### config.mk
export PLATFORM = ihp-sg13g2
export DESIGN_NAME = exec_seq_flat
export DESIGN_NICKNAME = d
export VERILOG_FILES = /design/src/rtl/exec_seq_pkg.sv /design/src/rtl/exec_seq_if.sv /design/src/rtl/exec_seq_alu_shift.sv /design/src/rtl/exec_seq.sv /design/src/flat_wrapper.sv
export SDC_FILE = /design/constraint.sdc
export NUM_CORES = 1
export LEC_CHECK = 0
export BUFFER_PORTS_ARGS = -buffer_cell sg13g2_buf_4
export CAP_MARGIN = 20
export CORE_MARGIN = 18
export CORE_UTILIZATION = 30
export DETAILED_ROUTE_END_ITERATION = 10
export MAX_ROUTING_LAYER = Metal4
export PLACE_DENSITY = 0.52
export SYNTH_ARGS = -nofsm -noshare
export SYNTH_HDL_FRONTEND = slang
export SYNTH_SLANG_ARGS = --single-unit
### constraint.sdc
create_clock -name clk -period 2.7 [get_ports clk]
set_input_delay 0.27 -clock clk [delete_from_list [all_inputs] [get_ports clk]]
set_output_delay 0.27 -clock clk [all_outputs]
set_load 0.02 [all_outputs]
### src/rtl/exec_seq_pkg.sv
// exec_seq shared package: state codes, instruction fields, shift/ALU codes.
// Build option: EXEC_OVF_EN enables the V (signed overflow) status flag.
package exec_pkg;

  typedef logic [2:0] state_t;

  localparam state_t S_IDLE      = 3'd0;
  localparam state_t S_DECODE    = 3'd1;
  localparam state_t S_READ_A    = 3'd2;
  localparam state_t S_READ_B    = 3'd3;
  localparam state_t S_EXEC      = 3'd4;
  localparam state_t S_WRITE     = 3'd5;
  localparam state_t S_WRITE_IMM = 3'd6;
  localparam state_t S_DONE      = 3'd7;

  localparam logic [2:0] OPC_MOV = 3'b110;
  localparam logic [2:0] OPC_ALU = 3'b101;

  localparam logic [1:0] OP_MOVI = 2'b10;
  localparam logic [1:0] OP_MOVR = 2'b00;
  localparam logic [1:0] OP_ADD  = 2'b00;
  localparam logic [1:0] OP_CMP  = 2'b01;
  localparam logic [1:0] OP_AND  = 2'b10;
  localparam logic [1:0] OP_MVN  = 2'b11;

  localparam logic [1:0] SH_NONE = 2'b00;
  localparam logic [1:0] SH_LSL  = 2'b01;
  localparam logic [1:0] SH_LSR  = 2'b10;
  localparam logic [1:0] SH_ASR  = 2'b11;

  localparam logic [1:0] ALU_ADD  = 2'b00;
  localparam logic [1:0] ALU_SUB  = 2'b01;
  localparam logic [1:0] ALU_AND  = 2'b10;
  localparam logic [1:0] ALU_NOTB = 2'b11;

  localparam int ST_Z = 2;
  localparam int ST_N = 1;
  localparam int ST_V = 0;

  function automatic logic [15:0] sext8(input logic [7:0] x);
    return {{8{x[7]}}, x};
  endfunction

endpackage

### src/rtl/exec_seq_if.sv
// exec_seq bus: start/done handshake plus register-file port signals.
// Build option: EXEC_OVF_EN (affects status[0] only).
interface exec_seq_if;
  logic        start;
  logic [15:0] instr;
  logic        busy;
  logic        done;
  logic        err;
  logic [2:0]  rf_readnum;
  logic [15:0] rf_data_out;
  logic [2:0]  rf_writenum;
  logic        rf_write;
  logic [15:0] rf_data_in;
  logic [2:0]  status;

  modport master (
    output start, instr, rf_data_out,
    input  busy, done, err, status,
    input  rf_readnum, rf_writenum,
    input  rf_write, rf_data_in
  );

  modport slave (
    input  start, instr, rf_data_out,
    output busy, done, err, status,
    output rf_readnum, rf_writenum,
    output rf_write, rf_data_in
  );
endinterface

### src/rtl/exec_seq_alu_shift.sv
// Combinational one-bit shifter on B feeding a 4-function ALU with flags.
// Build option: EXEC_OVF_EN computes V; otherwise V is tied to 0.
module alu_shift
  import exec_pkg::*;
(
  input  logic [15:0] a,
  input  logic [15:0] b,
  input  logic [1:0]  sh,
  input  logic [1:0]  op,
  output logic [15:0] y,
  output logic        z,
  output logic        n,
  output logic        v
);

  logic [15:0] bs;

  always_comb begin
    bs = b;
    unique case (sh)
      SH_NONE: bs = b;
      SH_LSL:  bs = {b[14:0], 1'b0};
      SH_LSR:  bs = {1'b0, b[15:1]};
      SH_ASR:  bs = {b[15], b[15:1]};
      default: bs = b;
    endcase
  end

  always_comb begin
    y = '0;
    unique case (op)
      ALU_ADD:  y = a + bs;
      ALU_SUB:  y = a - bs;
      ALU_AND:  y = a & bs;
      ALU_NOTB: y = ~bs;
      default:  y = '0;
    endcase
  end

  assign z = (y == 16'd0);
  assign n = y[15];

`ifdef EXEC_OVF_EN
  // a - bs overflows when operand signs differ and result sign flips from a
  assign v = (a[15] ^ bs[15]) & (a[15] ^ y[15]);
`else
  assign v = 1'b0;
`endif

endmodule

### src/rtl/exec_seq.sv
// Multi-cycle execute sequencer driving an 8x16 register file.
// Build option: EXEC_OVF_EN enables the V bit of status.
module exec_seq
  import exec_pkg::*;
(
  input  logic     clk,
  input  logic     reset,
  exec_seq_if.slave bus
);

  state_t      state, nxt;
  logic [15:0] ir, a, b, c;
  logic [2:0]  st;

  logic [2:0] opc, rn, rd, rm;
  logic [1:0] op, sh;

  assign opc = ir[15:13];
  assign op  = ir[12:11];
  assign rn  = ir[10:8];
  assign rd  = ir[7:5];
  assign sh  = ir[4:3];
  assign rm  = ir[2:0];

  logic is_movi, is_movr, is_add;
  logic is_cmp, is_and, is_mvn, legal;

  assign is_movi = (opc == OPC_MOV) && (op == OP_MOVI);
  assign is_movr = (opc == OPC_MOV) && (op == OP_MOVR);
  assign is_add  = (opc == OPC_ALU) && (op == OP_ADD);
  assign is_cmp  = (opc == OPC_ALU) && (op == OP_CMP);
  assign is_and  = (opc == OPC_ALU) && (op == OP_AND);
  assign is_mvn  = (opc == OPC_ALU) && (op == OP_MVN);
  assign legal   = is_movi | is_movr | is_add
                 | is_cmp | is_and | is_mvn;

  logic [1:0]  alu_op;
  logic [15:0] a_op, alu_y;
  logic        fz, fn, fv;

  always_comb begin
    alu_op = ALU_ADD;
    unique case (1'b1)
      is_cmp:  alu_op = ALU_SUB;
      is_and:  alu_op = ALU_AND;
      is_mvn:  alu_op = ALU_NOTB;
      default: alu_op = ALU_ADD;
    endcase
  end

  // MOV reg never visits READ_A, so A is replaced by zero
  assign a_op = is_movr ? 16'd0 : a;

  alu_shift u_alu (
    .a  (a_op),
    .b  (b),
    .sh (sh),
    .op (alu_op),
    .y  (alu_y),
    .z  (fz),
    .n  (fn),
    .v  (fv)
  );

  always_comb begin
    nxt = state;
    unique case (state)
      S_IDLE:   nxt = bus.start ? S_DECODE : S_IDLE;
      S_DECODE: begin
        unique case (1'b1)
          is_movi:                  nxt = S_WRITE_IMM;
          is_movr | is_mvn:         nxt = S_READ_B;
          is_add | is_cmp | is_and: nxt = S_READ_A;
          default:                  nxt = S_DONE;
        endcase
      end
      S_READ_A:    nxt = S_READ_B;
      S_READ_B:    nxt = S_EXEC;
      S_EXEC:      nxt = is_cmp ? S_DONE : S_WRITE;
      S_WRITE:     nxt = S_DONE;
      S_WRITE_IMM: nxt = S_DONE;
      S_DONE:      nxt = S_IDLE;
      default:     nxt = S_IDLE;
    endcase
  end

  always_ff @(posedge clk or posedge reset) begin
    if (reset) begin
      state <= S_IDLE;
      ir    <= '0;
      a     <= '0;
      b     <= '0;
      c     <= '0;
      st    <= '0;
    end else begin
      state <= nxt;
      if (state == S_IDLE && bus.start)
        ir <= bus.instr;
      if (state == S_READ_A)
        a <= bus.rf_data_out;
      if (state == S_READ_B)
        b <= bus.rf_data_out;
      if (state == S_EXEC) begin
        c <= alu_y;
        if (is_cmp) begin
          st[ST_Z] <= fz;
          st[ST_N] <= fn;
          st[ST_V] <= fv;
        end
      end
    end
  end

  logic wr_imm;
  assign wr_imm = (state == S_WRITE_IMM);

  assign bus.busy        = (state != S_IDLE);
  assign bus.done        = (state == S_DONE);
  assign bus.err         = (state == S_DONE) && !legal;
  assign bus.rf_readnum  = (state == S_READ_A) ? rn : rm;
  assign bus.rf_write    = (state == S_WRITE) || wr_imm;
  assign bus.rf_writenum = wr_imm ? rn : rd;
  assign bus.rf_data_in  = wr_imm ? sext8(ir[7:0]) : c;
  assign bus.status      = st;

endmodule
### src/flat_wrapper.sv
// flat-port wrapper written by rule: the top's interface ports become plain ports
module exec_seq_flat import exec_pkg::*;
  (clk, reset, bus_start, bus_instr, bus_rf_data_out, bus_busy, bus_done, bus_err, bus_status, bus_rf_readnum, bus_rf_writenum, bus_rf_write, bus_rf_data_in);
  exec_seq_if bus_i ();
  input  logic clk;
  input  logic reset;
  input wire logic [$bits(bus_i.start)-1:0] bus_start;
  input wire logic [$bits(bus_i.instr)-1:0] bus_instr;
  input wire logic [$bits(bus_i.rf_data_out)-1:0] bus_rf_data_out;
  output wire logic [$bits(bus_i.busy)-1:0] bus_busy;
  output wire logic [$bits(bus_i.done)-1:0] bus_done;
  output wire logic [$bits(bus_i.err)-1:0] bus_err;
  output wire logic [$bits(bus_i.status)-1:0] bus_status;
  output wire logic [$bits(bus_i.rf_readnum)-1:0] bus_rf_readnum;
  output wire logic [$bits(bus_i.rf_writenum)-1:0] bus_rf_writenum;
  output wire logic [$bits(bus_i.rf_write)-1:0] bus_rf_write;
  output wire logic [$bits(bus_i.rf_data_in)-1:0] bus_rf_data_in;
  assign bus_i.start = bus_start;
  assign bus_i.instr = bus_instr;
  assign bus_i.rf_data_out = bus_rf_data_out;
  assign bus_busy = bus_i.busy;
  assign bus_done = bus_i.done;
  assign bus_err = bus_i.err;
  assign bus_status = bus_i.status;
  assign bus_rf_readnum = bus_i.rf_readnum;
  assign bus_rf_writenum = bus_i.rf_writenum;
  assign bus_rf_write = bus_i.rf_write;
  assign bus_rf_data_in = bus_i.rf_data_in;
  exec_seq u_core (.clk(clk), .reset(reset), .bus(bus_i));
endmodule
Yosys cells after proc, flatten, opt, wreduce, memory -nomap -nowiden. Index checks and enable logic that the tools add are counted.

Input bits: 35. Output and inout port bits: 29. Logic and storage cells: 65. Register bits after elaboration: 69.

Reduce and logical (&&, ||, !) cells: 18. Muxes and demuxes: 11. $add $sub $neg: 2. Equal/unequal tests: 18. Bitwise logic cells: 10.

Operator list (number): 16-bit one-hot mux with 4 select lines (2); 16-bit two-way mux (2); 3-bit one-hot mux with 7 select lines (1); 3-bit == test, second input constant (6); 16-bit adder (1); 16-bit AND (1); 16-bit zero test (1); 16-bit NOT (1); 16-bit subtractor (1); 2-bit == test, second input constant (6); 3-bit one-hot mux with 3 select lines (1); 1-bit logical AND (8); 1-bit OR (8); 2-bit by 1-bit == test with 1-bit output, second input constant (3); 3-bit by 2-bit == test with 1-bit output, second input constant (2); 2-bit zero test (3); 3-bit two-way mux (2); 2-bit one-hot mux with 3 select lines (1); 3-bit by 1-bit == test with 1-bit output, second input constant (1); 3-bit zero test (1); 3-bit nonzero test (1); 2-bit two-way mux (1); 2-bit AND reduction (1); 2-bit OR reduction (1); other kinds (3) (3).

Logic depth before layout (Yosys ltp). Gate-level depths: netlist (run 1).

Depth after elaboration: 9. Mapped depth: 18. Depth with buffers taken out: 13.

Cells and area by module. From an unflattened synthesis (run 1), not the netlist that was laid out.

Cells, all modules: 680. Area total of the unflattened synthesis: 10361.8 µm².

Modules (own cells, without submodules): exec_seq (sequential area each 3429.2 µm², area each 5702.6 µm², times used 1, cells an instance 227); alu_shift (sequential area each 0.0 µm², area each 4659.2 µm², times used 1, cells an instance 453).

Worst setup path after synthesis (run 1). OpenSTA, ideal clock, no wires.

Kind: register -> register. Start: register u_core.ir[3]. End: register u_core.st[2], in the netlist u_core.bus.status[2]. Stages on the path, launching flop included: 18. Library setup time: 129 ps. Required time: 2571 ps. Path buffers: 4. Arrival time: 2262 ps. Period minus slack after synthesis: 2390 ps. Setup slack: 310 ps. Path through: dfrbpq_1 mux2_1 mux2_1 buf_1 or4_1 buf_2 mux2_1 or3_1 buf_1 nand3_1 nor4_2 or2_1 buf_4 nand4_1 and4_1 a221oi_1 nand4_1 o21ai_1.

Longest elaborated chain between the ends: 5. Elaborated cells on any way between the ends: 11. Those cells by class: add/sub (2); eq/ne (3); mux (2); bitwise (2); reduce/logical (2).

RTL lines: start: declaration (RTL line exec_seq.sv:12) `logic [15:0] ir, a, b, c;`; start signal: assignment (RTL line exec_seq.sv:98) `ir <= bus.instr;`; 2-bit == test (tied with other cells) (RTL line exec_seq_alu_shift.sv:20) `unique case (sh)`; 16-bit one-hot mux with 4 select lines * (RTL line exec_seq_alu_shift.sv:20); 16-bit subtractor (tied with other cells) (RTL line exec_seq_alu_shift.sv:33) `ALU_SUB: y = a - bs;`; 16-bit one-hot mux with 4 select lines * (RTL line exec_seq_alu_shift.sv:31) `unique case (op)`; 16-bit zero test * (RTL line exec_seq_alu_shift.sv:40) `assign z = (y == 16'd0);`; end signal: indexed assignment (RTL line exec_seq.sv:106) `st[ST_Z] <= fz;`; end signal: indexed assignment (RTL line exec_seq.sv:107) `st[ST_N] <= fn;`; end signal: indexed assignment (RTL line exec_seq.sv:108) `st[ST_V] <= fv;`; end: declaration (RTL line exec_seq.sv:13) `logic [2:0] st;`.

Every way passes the cells marked *; elsewhere a longest branch is shown, timed or not. A chain may end at the register's enable or synchronous reset.

Worst setup path in the final report (run 1). Ends and elaborated chain as after synthesis.

==> flow_summary_export.csv, run 1 <==
group,metric,value,unit
layout,fillCellCount,2400,
timing,max_slew.worst_pin.slew,0.348,ns
clock_network,clock_path_buffers,2,
worst_hold_path,hp-class,"primary input to register",
outcome,run_status,"complete, but fails checks",
layout,drive_gt1_share,13.5,%
timing,achievable-frequency,392,MHz
routing,detail-route-antenna-nets,0,
routing,detailroute.via_count,5947,
synthesis,post-synth-top-area-cell,"sg13g2_dfrbpq_1",
layout,most_common_cell_after_layout_fill_and_taps_aside,"sg13g2_buf_1",
timing,min_period_over_period,94.6,%
synthesis,synthXorXnorAreaFrac,5.41,%
clock_network,clk_latency,0.30,ns
timing,slew-limit-headroom,86.1,%
floorplan,dieWidth,228,um
timing,skew,0.00681,ns
synthesis,synth_top_cell_area_share,30.7,%
synthesis,synth_compound_gate_area_share,17.5,%
synthesis,synthesis.nets,819,
layout,mostFrequentLayoutCells,"121 x sg13g2_buf_1, 80 x sg13g2_mux2_1, 71 x sg13g2_o21ai_1",
synthesis,flops_latches_synth,69,
global_routing,remaining_global_route_overflow,0,
critical_path,timing.critical_path.fanout_max,8,
timing,timing.final.ws_setup,0.146,ns
layout,final_cell_count_no_fill,943,
routing,vias_per_cell,6.31,
critical_path,criticalPathCategory,"register to register",
global_routing,grt_start_max_net_pins,17,
critical_path,cp-start-kind,"register",
clock_network,cts_tree,"built",
routing,drcViolationCount,0,
layout,fin_nets,969,
synthesis,synth-seq-area-share,30.7,%
timing,post-route-min-period,2.55,ns
clock_network,clock_sinks,69,
layout,layout_overhead_on_the_synthesized_area,20.1,%
floorplan,well_tap_count,0,
synthesis,synth-main-ff-cell,"sg13g2_dfrbpq_1",
timing,fanout_violations,1,
placed_design,number_of_buffer_cells_added_on_primary_ports,62,
timing,timing.final.hold_violations,0,
floorplan,rows,50,
critical_path,cp_data_arrival_time,2.73,ns
clock_network,htree_levels,4,
outcome,failing_checks,"max-fanout violations",
critical_path,end_kind,"register",
timing,timing.final.setup_violations,0,
floorplan,floorplan.core_area,0.0361,mm2
critical_path,crit_required,2.87,ns
floorplan,initial_core_utilization,30.5,%
routing,drt-pass1-iter-count,4,
clock_network,clk_pin_slew_worst_paths,0.03,ns
placed_design,place.detailed.instances,889,
synthesis,netlist_top_cells_area,"sg13g2_dfrbpq_1 31%, sg13g2_mux2_1 13%, sg13g2_o21ai_1 5.9%, sg13g2_a21oi_1 5.1%, sg13g2_nand2_1 4.5%",
placed_design,globalplace.congestion,0.565,
synthesis,synth_cell_types,37,
timing,final_count_of_pins_violating_max_slew,0,
placed_design,hpwl,21000,um
global_routing,grt_antenna_before_repair,0,
routing,detailedRoute.firstIterationViolations,272,
layout,n_antenna_cell,0,
synthesis,largest_family_of_logic_cells_by_synthesized_area,"simple AND/OR/NAND/NOR gates",
synthesis,synth_warnings,1,
routing,wl_per_cell,27.6,um
timing,rsz_0062_raised_after_global_routing,"yes",
clock_network,clock-root-buffer,"sg13g2_buf_8",
synthesis,synth_simple_gate_area_share,25.9,%
clock_network,cts_hold_buf,0,
floorplan,dieHeight,228,um
floorplan,io_pins,64,
layout,final_core_utilization,36.6,%
synthesis,gate_count_after_technology_mapping,784,
timing,fin_tns_setup,0,ns
synthesis,synth.area.mux_share,13.2,%
global_routing,first_pass_grt_wire_length,40600,um
placed_design,placement.setup.worst_slack,0.0300,ns
global_routing,track_usage,9.39,%
synthesis,syn-cell-area,0.0110,mm2
clock_network,cts_buffers,17,
global_routing,vias_in_the_first_global_route,6148,
routing,detail_route.wirelength,26000,um
job,max_cap_viol_count,0,
floorplan,fp.dieArea,0.0518,mm2
synthesis,avgSynthCellArea,14.0,um2
metal layers:
layer   GRT usage, %  up-vias  wire length, um
Metal1             -     3124                -
Metal2          16.7     2736            13700
Metal3          11.0       87            11700
Metal4        0.0424        0              607
Metal5             -        -                0
what timing repair did:
action,CTS,global route
gates resized for setup,0,31
endpoints found under the setup margin,0,5
setup buffers,0,26
worst max-delay path: stages (launching register included):
cell and delay, ns:
sg13g2_dfrbpq_2 0.23, sg13g2_mux2_1 0.18, sg13g2_mux2_1 0.13, sg13g2_or4_1 0.21, sg13g2_buf_4 0.10, sg13g2_o21ai_1 0.16, sg13g2_xor2_1 0.22, sg13g2_buf_2 0.13
sg13g2_and2_1 0.09, sg13g2_nor4_2 0.06, sg13g2_or2_1 0.16, sg13g2_buf_1 0.08, sg13g2_a22oi_1 0.11, sg13g2_nand4_1 0.14, sg13g2_a221oi_1 0.21, sg13g2_nand3_1 0.11
sg13g2_o21ai_1 0.09
final cells by class:
cell class,count,area [um2],area share [%]
Multi-Input combinational cell,622,6870,52.0
Clock inverter,11,59.9,0.453
Sequential cell,69,3390,25.6
Tie cell,1,7.26,0.0549
Timing Repair Buffer,204,2030,15.4
Inverter,19,105,0.796
Clock buffer,17,749,5.67
sequential cells by signal, summed over array words and instances, names as in the netlist:
register,count
u_core.a,16
u_core.b,16
u_core.c,16
u_core.bus.status,2
u_core.ir,16
u_core.state,3
metrics by stage:
step | hold slack (ns) | cell area [um2]
finish | 0.134 | 13200
detailed placement | 0.277 | 12100
CTS | 0.115 | 12900
floorplan | 0.262 | 11000
global route | 0.107 | 13200
global placement | 0.275 | 12100
logic make-up (layout without fill, tap and decap cells):
kind of cell           count (synthesis)  count (layout)
other                                  1               1
AO/OA/AOI/OAI                        190             190
flip-flops                            69              69
XOR/XNOR                              41              41
multiplexers                          80              80
AND/OR/NAND/NOR                      311             311
buffers and inverters                 92             251
synthesized netlist by cell type (19+ instances only):
| master | count |
|---|---|
| sg13g2_a21oi_1 | 62 |
| sg13g2_dfrbpq_1 | 69 |
| sg13g2_nand4_1 | 19 |
| sg13g2_nand3_1 | 33 |
| sg13g2_and2_1 | 21 |
| sg13g2_nor3_1 | 24 |
| sg13g2_nand2_1 | 68 |
| sg13g2_o21ai_1 | 71 |
| sg13g2_nor2_1 | 66 |
| sg13g2_xnor2_1 | 30 |
| sg13g2_a21o_1 | 29 |
| sg13g2_buf_1 | 49 |
| sg13g2_mux2_1 | 80 |
worst paths after layout:
kind | from | endpoint | slack, ns | depth (start not counted)
max | u_core.ir[3] | u_core.bus.status[2] | 0.15 | 16
min | bus_rf_data_out[3] | u_core.a[3] | 0.13 | 3
max reg2reg | u_core.ir[3] | u_core.bus.status[2] | 0.15 | 16
min reg2reg | u_core.c[13] | u_core.c[13] | 0.28 | 2
max in group asynchronous | reset | u_core.ir[10] | 1.89 | 4
min in group asynchronous | reset | u_core.ir[14] | 0.25 | 2
Power of run 1 is not shown: default switching activity piles up to over one toggle a cycle in this logic, so the estimate is an artifact.
==> run 2: changes to the inputs <==
- CORE_UTILIZATION: 30 -> 38
- PLACE_DENSITY: 0.52 -> 0.61
==> flow_summary_export.csv, run 2 (synthesis results as in run 1) <==
group,metric,value,unit
outcome,run_status,"complete, but fails checks",
outcome,failing_checks,"max-fanout violations",
floorplan,io_pins,64,
timing,min_period_over_period,99.5,%
critical_path,cp_data_arrival_time,2.86,ns
clock_network,clock_path_buffers,2,
timing,timing.final.setup_violations,0,
routing,detailroute.via_count,5985,
routing,drcViolationCount,0,
routing,detail_route.wirelength,25100,um
routing,detail-route-antenna-nets,0,
routing,drt-pass1-iter-count,4,
timing,slew-limit-headroom,84.2,%
global_routing,track_usage,11.0,%
clock_network,htree_levels,4,
layout,most_common_cell_after_layout_fill_and_taps_aside,"sg13g2_buf_1",
job,max_cap_viol_count,0,
global_routing,remaining_global_route_overflow,0,
clock_network,clock-root-buffer,"sg13g2_buf_8",
critical_path,timing.critical_path.fanout_max,7,
floorplan,dieWidth,206,um
critical_path,end_kind,"register",
clock_network,clk_latency,0.30,ns
timing,max_slew.worst_pin.slew,0.396,ns
timing,post-route-min-period,2.69,ns
timing,fin_tns_setup,0,ns
layout,multiInputGateArea,0.00687,mm2
worst_hold_path,hp-class,"primary input to register",
global_routing,grt_start_max_net_pins,17,
floorplan,floorplan.core_area,0.0283,mm2
layout,n_antenna_cell,0,
clock_network,clock_sinks,69,
placed_design,number_of_buffer_cells_added_on_primary_ports,62,
critical_path,cp-start-kind,"register",
global_routing,vias_in_the_first_global_route,5908,
timing,final_count_of_pins_violating_max_slew,0,
floorplan,fp.dieArea,0.0425,mm2
layout,layout_overhead_on_the_synthesized_area,19.1,%
layout,fin_nets,957,
routing,vias_per_cell,6.43,
timing,fanout_violations,1,
layout,fillCellCount,1732,
floorplan,well_tap_count,0,
critical_path,criticalPathCategory,"register to register",
clock_network,clk_pin_slew_worst_paths,0.03,ns
placed_design,hpwl,20100,um
floorplan,dieHeight,206,um
timing,achievable-frequency,372,MHz
routing,detailedRoute.firstIterationViolations,303,
placed_design,globalplace.congestion,0.581,
timing,skew,0.00368,ns
global_routing,grt_antenna_before_repair,0,
clock_network,cts_tree,"built",
layout,layout.area.seq,0.00338,mm2
timing,rsz_0062_raised_after_global_routing,"yes",
layout,mostFrequentLayoutCells,"109 x sg13g2_buf_1, 75 x sg13g2_mux2_1, 71 x sg13g2_o21ai_1",
routing,wl_per_cell,26.9,um
floorplan,rows,44,
critical_path,crit_required,2.87,ns
timing,timing.final.hold_violations,0,
clock_network,cts_buffers,17,
clock_network,cts_hold_buf,0,
layout,drive_gt1_share,13.6,%
floorplan,initial_core_utilization,38.9,%
global_routing,first_pass_grt_wire_length,39100,um
==> run 2: changes by cell type in the layout (fill, tap and decap cells not counted), sizes merged <==
| cell | delta |
|---|---|
| buf | -12 |
==> run 2: what timing repair did <==
item,CTS,global route
setup buffers,0,26
endpoints found under the setup margin,1,5
resized for setup,1,26
pin swaps,1,24
==> run 2: final cells by class <==
class,instances,area share (%)
Multi-Input combinational cell,622,52.4
Sequential cell,69,25.8
Timing Repair Buffer,192,14.7
Clock buffer,17,5.72
Inverter,19,0.803
Clock inverter,11,0.457
Tie cell,1,0.0554
==> run 2: worst paths after layout <==
path / start / end / slack [ns] / cells past startpoint
max: u_core.ir[3] / u_core.bus.status[2] / 0.01 / 16
min: bus_rf_data_out[3] / u_core.a[3] / 0.13 / 3
max reg2reg: u_core.ir[3] / u_core.bus.status[2] / 0.01 / 16
min reg2reg: u_core.c[12] / u_core.c[12] / 0.28 / 2
max in group asynchronous: reset / u_core.ir[0] / 1.76 / 5
min in group asynchronous: reset / u_core.b[10] / 0.39 / 2
==> run 2: metal layers <==
| layer | wire length [um] | GRT usage, % | vias to the layer above | part of all wire (%) |
|---|---|---|---|---|
| Metal1 | - | - | 3104 | - |
| Metal2 | 13700 | 20.1 | 2756 | 54 |
| Metal3 | 10700 | 12.5 | 125 | 43 |
| Metal4 | 696 | 0 | 0 | 2.8 |
| Metal5 | 0 | - | - | 0 |
==> run 2: per-stage QoR <==
stage	util, %	hold WS [ns]	std cells	worst slack [ns]	instance area, um2
6_report	46.4	0.130	931	0.0128	13100
5_1_grt	46.4	0.110	931	-0.156	13100
4_1_cts	45.3	0.111	905	0.0282	12800
3_5_place_dp	42.4	0.279	877	-0.00549	12000
3_3_place_gp	42.4	0.272	877	0.0451	12000
2_1_floorplan	-	0.262	784	0.310	11000
==> run 2: critical path, cell delays in order, from the launching register on <==
cell and delay [ns]:
sg13g2_dfrbpq_2 0.23, sg13g2_mux2_1 0.18, sg13g2_mux2_2 0.17, sg13g2_or4_1 0.25, sg13g2_buf_8 0.11, sg13g2_o21ai_1 0.15, sg13g2_xor2_1 0.19, sg13g2_buf_2 0.13
sg13g2_and2_1 0.10, sg13g2_nor4_2 0.06, sg13g2_or2_1 0.17, sg13g2_buf_1 0.09, sg13g2_a221oi_1 0.22, sg13g2_xnor2_1 0.15, sg13g2_mux2_2 0.15, sg13g2_nand4_1 0.13
sg13g2_o21ai_1 0.10
Power of run 2 is left out for the same reason.
